[config.mk]
export PLATFORM = asap7
export DESIGN_NAME = jtag_ir_dr_chain
export DESIGN_NICKNAME = d
export VERILOG_FILES = /design/src/rtl/jtag_ir_dr_chain.sv
export SDC_FILE = /design/constraint.sdc
export NUM_CORES = 1
export LEC_CHECK = 0
export BUFFER_PORTS_ARGS = -buffer_cell BUFx3_ASAP7_75t_R
export CAP_MARGIN = 20
export CORE_ASPECT_RATIO = 0.6
export CORE_MARGIN = 1
export CORE_UTILIZATION = 44
export CORNER = TC
export CTS_BUF_LIST = BUFx8_ASAP7_75t_R BUFx16f_ASAP7_75t_R
export CTS_CLUSTER_DIAMETER = 10
export DETAILED_ROUTE_END_ITERATION = 8
export GPL_TIMING_DRIVEN = 1
export PLACE_DENSITY = 0.8
export SETUP_SLACK_MARGIN = 5.0
export SKIP_CTS_REPAIR_TIMING = 1
export SYNTH_ARGS = -nofsm -noshare
export SYNTH_HDL_FRONTEND = slang
export SYNTH_SLANG_ARGS = --single-unit
[constraint.sdc]
# times in ps, capacitances in fF
create_clock -name tck_i -period 230 [get_ports tck_i]
set_input_delay 0 -clock tck_i [delete_from_list [all_inputs] [get_ports tck_i]]
set_output_delay 0 -clock tck_i [all_outputs]
set_load 2 [all_outputs]
[src/rtl/jtag_ir_dr_chain.sv]
// jtag_ir_dr_chain
//   IR, DR bank (BYPASS, IDCODE, optional USER) and TDO mux of the JTAG
//   debug port. Sits behind the TAP controller and consumes its decoded
//   state strobes. All state changes on the rising edge of tck_i.
//
//   Optional feature macro: JTAG_USER_EN
//     defined   - USER data register, user_q_o and user_upd_o are built.
//     undefined - INSN_USER decodes to BYPASS, user_q_o/user_upd_o tied 0,
//                 user_cap_i ignored.
//
// Ports
//   tck_i          clock
//   trst_i         synchronous active-high reset
//   tdi_i          serial data in
//   ir_shift_i     TAP in Shift-IR
//   ir_clock_i     TAP in Capture-IR or Shift-IR
//   ir_upd_i       TAP in Update-IR
//   dr_shift_i     TAP in Shift-DR
//   dr_clock_i     TAP in Capture-DR or Shift-DR
//   dr_upd_i       TAP in Update-DR
//   jtag_rst_i     TAP in Test-Logic-Reset (acts as a second sync reset)
//   irdr_select_i  1 = IR drives TDO, 0 = selected DR drives TDO
//   tdo_ena_i      TDO enable from the TAP
//   user_cap_i     word captured into USER on Capture-DR
//   tdo_o          serial data out
//   tdo_oe_o       TDO output enable
//   ir_o           held instruction
//   user_q_o       USER hold register
//   user_upd_o     one-cycle strobe, high while user_q_o shows a new value
module jtag_ir_dr_chain #(
  parameter int              IR_W        = 5,
  parameter logic [31:0]     IDCODE_VAL  = 32'h1000_0A6D,
  parameter int              USER_W      = 32,
  parameter logic [IR_W-1:0] INSN_IDCODE = IR_W'(5'h01),
  parameter logic [IR_W-1:0] INSN_USER   = IR_W'(5'h10)
) (
  input  logic              tck_i,
  input  logic              trst_i,
  input  logic              tdi_i,
  input  logic              ir_shift_i,
  input  logic              ir_clock_i,
  input  logic              ir_upd_i,
  input  logic              dr_shift_i,
  input  logic              dr_clock_i,
  input  logic              dr_upd_i,
  input  logic              jtag_rst_i,
  input  logic              irdr_select_i,
  input  logic              tdo_ena_i,
  input  logic [USER_W-1:0] user_cap_i,
  output logic              tdo_o,
  output logic              tdo_oe_o,
  output logic [IR_W-1:0]   ir_o,
  output logic [USER_W-1:0] user_q_o,
  output logic              user_upd_o
);

  logic            rst;
  logic            ir_cap;
  logic            dr_cap;
  logic [IR_W-1:0] ir_sr;
  logic [IR_W-1:0] ir_q;
  logic            bypass_sr;
  logic [31:0]     idcode_sr;
  logic            sel_idcode;
  logic            sel_user;

  // Test-Logic-Reset clears the chain exactly like the external reset.
  assign rst    = trst_i | jtag_rst_i;
  assign ir_cap = ir_clock_i & ~ir_shift_i;
  assign dr_cap = dr_clock_i & ~dr_shift_i;

  // Instruction register: shift stage plus hold stage.
  always_ff @(posedge tck_i) begin
    if (rst) begin
      ir_sr <= '0;
      ir_q  <= INSN_IDCODE;
    end else begin
      if (ir_cap)
        ir_sr <= IR_W'(2'b01);
      else if (ir_shift_i)
        ir_sr <= {tdi_i, ir_sr[IR_W-1:1]};
      if (ir_upd_i)
        ir_q <= ir_sr;
    end
  end

  assign ir_o       = ir_q;
  assign sel_idcode = (ir_q == INSN_IDCODE);

  always_ff @(posedge tck_i) begin
    if (rst) begin
      bypass_sr <= 1'b0;
    end else if (!sel_idcode && !sel_user) begin
      if (dr_cap)
        bypass_sr <= 1'b0;
      else if (dr_shift_i)
        bypass_sr <= tdi_i;
    end
  end

  always_ff @(posedge tck_i) begin
    if (rst) begin
      idcode_sr <= '0;
    end else if (sel_idcode) begin
      if (dr_cap)
        idcode_sr <= IDCODE_VAL;
      else if (dr_shift_i)
        idcode_sr <= {tdi_i, idcode_sr[31:1]};
    end
  end

`ifdef JTAG_USER_EN
  logic [USER_W-1:0] user_sr;
  logic [USER_W-1:0] user_q;
  logic              user_upd;

  assign sel_user = (ir_q == INSN_USER);

  always_ff @(posedge tck_i) begin
    if (rst) begin
      user_sr  <= '0;
      user_q   <= '0;
      user_upd <= 1'b0;
    end else begin
      user_upd <= 1'b0;
      if (sel_user) begin
        if (dr_cap)
          user_sr <= user_cap_i;
        else if (dr_shift_i)
          user_sr <= {tdi_i, user_sr[USER_W-1:1]};
        if (dr_upd_i) begin
          user_q   <= user_sr;
          user_upd <= 1'b1;
        end
      end
    end
  end

  assign user_q_o   = user_q;
  assign user_upd_o = user_upd;
`else
  logic unused_user;

  // USER opcode falls through to BYPASS; capture word is not consumed.
  assign sel_user    = 1'b0;
  assign unused_user = ^{user_cap_i, (ir_q == INSN_USER)};
  assign user_q_o    = '0;
  assign user_upd_o  = 1'b0;
`endif

  always_comb begin
    tdo_o = bypass_sr;
    if (irdr_select_i)
      tdo_o = ir_sr[0];
    else if (sel_idcode)
      tdo_o = idcode_sr[0];
`ifdef JTAG_USER_EN
    else if (sel_user)
      tdo_o = user_sr[0];
`endif
  end

  assign tdo_oe_o = tdo_ena_i;

endmodule

==> impl_results.md, run 1 <==
* Die width at 12.1 um
* CTS sink cnt at 43
* Post-Syn Area per Cell at about 0.13 um2
* Flops & latches, synth at 43
* Fillers at roughly 270
* Vias in the first global route at 1514
* First-pass GRT wire length at roughly 670 um
* Post-synth cell types at 23
* Critical Path End Type: output port
* Clock Path Buffers at 2
* Via count at roughly 1700
* DR WL/cell at 1.54 um
* CTS buffer count at 5
* Cell count after synthesis at 201
* Worst-path clk slew at 16 ps
* Setup violations, final at 1
* Synth-to-Final Area Change at 10.8%
* Synth Warn # at 1
* Die Area at 97.1 um2
* Worst path slowest cell: DFFHQNx1
* GPL Wtd Cong at 0.531
* Die height at 8.05 um
* Startpoint class of the critical path: flop
* CP Cell Sequence: AND4x1, BUFx3, AND4x1, AOI221x1, BUFx3
* Net Sw Frac at between 20% and 30%
* RSZ-0062 raised after global routing: true
* Slew headroom at 56.5%
* I/O Pins at 84
* Maximum vdd ir drop at roughly 0.0047 V
* Count leader, synth: DFFHQNx1
* Drt first pass iters at 4
* Clock tree from TritonCTS: done
* Fmax at 4180 MHz
* Placed cell count at 251
* # nets final at 268
* Critical path type: flop to output port
* P_leak at 23.0 nW
* FFs w/ async S/R, synth at 0%
* Worst Hold Class: input pin to output port
* Period minus WS final at between 200 and 250 ps
* Logic gate share of total power at ~12%
* Seq pwr share at a little over half
* Pre-CTS WS at 16.1 ps
* Status: finished with violations
* Actual slew at the worst max-slew pin at approximately 140 ps
* PwrDens at 14600 mW/mm2
* Remaining routing DRC violations at 0
* Clock skew at 1.71 ps
* WL final at 414 um
* Total grt overflow at 0
* Worst-path fanout max at 3
* Routed Antenna Nets at 0
* Port bufs at 15
* GR Util All Layers at 5.22%
* Violated checks: setup timing
* Fin crit share at 104%
* Worst Path Buf+Inv at 2
* Critical path's largest stage delay at 60 ps
* Final slew viol count at 0
* H-tree levels at 2
* Most instantiated cells after synthesis: DFFHQNx1, BUFx2, AO32x1, INVx1, NOR2x1
* Core area at 59.7 um2
* Post-synthesis sequential area ratio at 46.8%
* Avg Vias per Cell at 6.27
* Synth Flop Type: DFFHQNx1
* Clock Power Share at 34.6%
* Final Instance Count excl. Fillers at about 270
* Max-cap violations at 0
* Delay-heaviest family, CP: simple AND/OR/NAND/NOR gates
* HPWL Detailed at ~280 um
* Antenna Cells at 0
* Largest cells by area after synthesis: DFFHQNx1, BUFx2, AO32x1
* Root Driver: BUFx8
* Largest net degree at the start of global routing at 33
* WP data required at 230 ps
* Starting density of the core at 44.9%
* Final WS setup at -9.14 ps
* FP Rows at 22
* Post-synth top area share at 46.8%
* Mapped cell area at 26.8 um2
* Psw at 0.000109 W
* Dominant cell type by area after synthesis: DFFHQNx1
* Internal power at 0.000324 W
* Ratio of cells with drive above 1 in the final layout at 24.4%
* Worst-Skew Late Latency at between 40 and 50 ps
* Starting DRT DRC Count at 74
* Critical Path AT at 239 ps
* Hold Vio Cnt, Final at 0
power by group through the flow:
stage	sequential, W	clock (W)	combinational, W
after floorplan	0.000238	0	0.0000495
after global placement	0.000238	0	0.0000486
after detailed placement	0.000238	0	0.0000490
after CTS	0.000231	0.000151	0.0000491
after global routing	0.000231	0.000158	0.0000559
final	0.000231	0.000150	0.0000529
final cells by class:
class | count | area (um2) | share of cell area, %
inverters | 25 | 1.12 | 3.78
flip-flops and latches | 43 | 12.5 | 42.2
clock inverters | 3 | 0.175 | 0.589
well taps | 44 | 1.28 | 4.32
tie cells | 33 | 1.44 | 4.86
clock buffers | 5 | 0.875 | 2.95
repair buffers | 31 | 2.71 | 9.13
multi-input cells | 85 | 9.55 | 32.2
logic make-up (layout without fill, tap and decap cells):
kind of cell           Yosys count  after routing  share of synthesized area (%)
AND/OR/NAND/NOR                 40             40                           13.3
AO/OA/AOI/OAI                   45             45                           22.3
other                            1             33                          0.163
buffers and inverters           72             64                           17.4
flip-flops                      43             43                           46.8
sequential cells by signal, summed over array words and instances, names as in the netlist:
signal / count
ir_sr: 5
bypass_sr: 1
ir_o: 5
idcode_sr: 32
cells in the final DEF (no fill, tap or decap):
cell type,count
AND2x2,1
INVx1,23
BUFx6f,2
OR2x2,2
BUFx2,8
NAND2x1,8
OA21x2,4
DFFHQNx1,43
OA211x2,5
AO21x1,1
AND3x1,1
BUFx3,21
INVx2,5
AND4x1,2
AND3x2,1
OR5x1,1
TIELOx1,33
AOI221x1,9
AO32x1,24
OR3x1,5
BUFx8,5
NOR2x1,19
AO22x2,1
AOI21x1,1
worst paths after layout:
| kind | from | end | slack (ps) | cells past startpoint |
|---|---|---|---|---|
| min reg2reg | idcode_sr[7] | idcode_sr[6] | 58 | 1 |
| max | ir_o[4] | tdo_o | -9 | 5 |
| min | tdo_ena_i | tdo_oe_o | 0.04 | 0 |
| max reg2reg | ir_o[3] | idcode_sr[23] | 7 | 5 |
layer usage:
metal	routed length (um)	GRT usage [%]	vias up
M7	0	0	-
M6	0	0.0650	0
M5	24	2.32	2
M4	37	2.64	40
M3	186	8.35	107
M2	166	12.6	864
M1	-	-	673
metrics by stage:
stage	setup TNS, ps	power [W]	hold WS [ps]	utilization (%)	instance area [um2]
after floorplan	0	0.000287	7.29	-	28.2
after global placement	0	0.000287	0.0457	46.7	27.9
after detailed placement	0	0.000287	0.0457	46.7	27.9
after CTS	-14.2	0.000432	-22.6	48.5	28.9
after global routing	-17.3	0.000444	0.0615	49.8	29.7
final	-9.14	0.000434	0.0438	49.8	29.7
Note: power is estimated with default switching activity, not from simulation.
==> run 2: changes to the inputs <==
--- a/config.mk
+++ b/config.mk
@@ -15,7 +15,7 @@
 export CTS_CLUSTER_DIAMETER = 10
 export DETAILED_ROUTE_END_ITERATION = 8
 export GPL_TIMING_DRIVEN = 1
-export PLACE_DENSITY = 0.8
+export PLACE_DENSITY_LB_ADDON = 0.15
 export SETUP_SLACK_MARGIN = 5.0
 export SKIP_CTS_REPAIR_TIMING = 1
 export SYNTH_ARGS = -nofsm -noshare
==> impl_results.md, run 2 (synthesis gave the netlist of run 1 again) <==
* Startpoint class of the critical path: flop
* Total grt overflow at 0
* Avg Vias per Cell at roughly 6.4
* Critical Path AT at 242 ps
* Max-cap violations at 0
* H-tree levels at 2
* Antenna Cells at 0
* Seq pwr share at 52.8%
* HPWL Detailed at roughly 310 um
* Final hold slack at roughly 0.041 ps
* Critical Path End Type: output port
* Routed Antenna Nets at 0
* Placed cell count at 251
* Final Instance Count excl. Fillers at between 200 and 300
* I/O Pins at 84
* Critical path type: flop to output port
* Drt first pass iters at 4
* Starting density of the core at 44.9%
* Most frequent cells in the layout: DFFHQNx1, TIELOx1, INVx1, AO32x1, BUFx3
* Port bufs at 15
* P_leak at ~24 nW
* PwrDens at 14500 mW/mm2
* Final slew viol count at 0
* Multi-input logic area at 9.61 um2
* GPL Wtd Cong at ~0.55
* Vias in the first global route at 1611
* Internal power at roughly 0.00033 W
* GR Util All Layers at approximately 5.6%
* Largest net degree at the start of global routing at 33
* Fin crit share at 105%
* # nets final at 270
* Remaining routing DRC violations at 0
* Clock Path Buffers at 2
* Period minus WS final at between 200 and 250 ps
* Clock skew at 2.28 ps
* Logic gate share of total power at 12.7%
* Hold Vio Cnt, Final at 0
* Largest reg by FF count: idcode_sr
* Worst-Skew Late Latency at 47 ps
* First-pass GRT wire length at 714 um
* WL final at 438 um
* Violated checks: setup timing
* Die height at 8.05 um
* Synth-to-Final Area Change at 12.4%
* Slew headroom at 60.1%
* Clock Power Share at roughly a third
* Die Area at slightly below 100 um2
* Core Util, Final at 50.5%
* Setup violations, final at 1
* Status: finished with violations
* Die width at approximately 12 um
* Max reg flops at 32
* Core area at a little under 60 um2
* Register Area at 12.5 um2
* WP data required at 230 ps
* Starting DRT DRC Count at 17
* Worst-path fanout max at 3
* RSZ-0062 raised after global routing: true
* CTS sink cnt at 43
* Ratio of cells with drive above 1 in the final layout at 25.1%
* Final WS setup at -12.4 ps
* Net Sw Frac at 25.3%
* Fillers at 289
* Maximum vdd ir drop at 0.00676 V
* Worst-path clk slew at roughly 16 ps
* Clock tree from TritonCTS: done
* Psw at 0.000111 W
* Worst Hold Class: input pin to output port
* Setup total negative slack at -12.4 ps
* Fmax at 4130 MHz
* DR WL/cell at 1.62 um
* Via count at 1727
* Root Driver: BUFx8
* FP Rows at 22
* CTS buffer count at 5
* Most common cell after layout, fill and taps aside: DFFHQNx1
* Actual slew at the worst max-slew pin at 128 ps
-- run 2: path summary, 6_finish.rpt --
check	from	endpoint	slack, ps	cells past startpoint
max	ir_o[3]	tdo_o	-12	5
min	tdo_ena_i	tdo_oe_o	0.04	0
max reg2reg	ir_o[4]	idcode_sr[21]	5	6
min reg2reg	idcode_sr[10]	idcode_sr[9]	58	1
-- run 2: through the flow --
step                      power (W)  setup slack (ps)  area, um2
after floorplan            0.000287              18.1       28.2
final                      0.000437             -12.4       30.1
after global routing       0.000450             -20.9       30.1
after CTS                  0.000436             -15.9       29.0
after global placement     0.000288              25.0       27.9
after detailed placement   0.000289              24.4       27.9
-- run 2: critical path: stages, from the launching register on --
cell and delay [ps]:
DFFHQNx1 59, AND4x1 39, BUFx3 23, AND4x1 32, AOI221x1 15, BUFx3 27
-- run 2: cell type report --
class | instances | area share (%)
repair buffers | 33 | 10.2
tie cells | 33 | 4.79
clock buffers | 5 | 2.90
flip-flops and latches | 43 | 41.6
clock inverters | 3 | 0.629
inverters | 25 | 3.73
multi-input cells | 85 | 31.9
well taps | 44 | 4.26
-- run 2: layer usage --
metal  track usage, %  routed length [um]
M3               10.5                 197
M7                  0                   0
M6                  0                   0
M2               12.3                 182
M4               3.04                  39
M5               1.50                  18
-- run 2: power groups by stage --
| stage | logic [W] | clock network [W] | registers (W) |
|---|---|---|---|
| 6_report | 0.0000555 | 0.000151 | 0.000231 |
| 5_1_grt | 0.0000587 | 0.000161 | 0.000231 |
| 4_1_cts | 0.0000502 | 0.000155 | 0.000231 |
| 3_5_place_dp | 0.0000502 | 0 | 0.000238 |
| 3_3_place_gp | 0.0000496 | 0 | 0.000238 |
| 2_1_floorplan | 0.0000495 | 0 | 0.000238 |
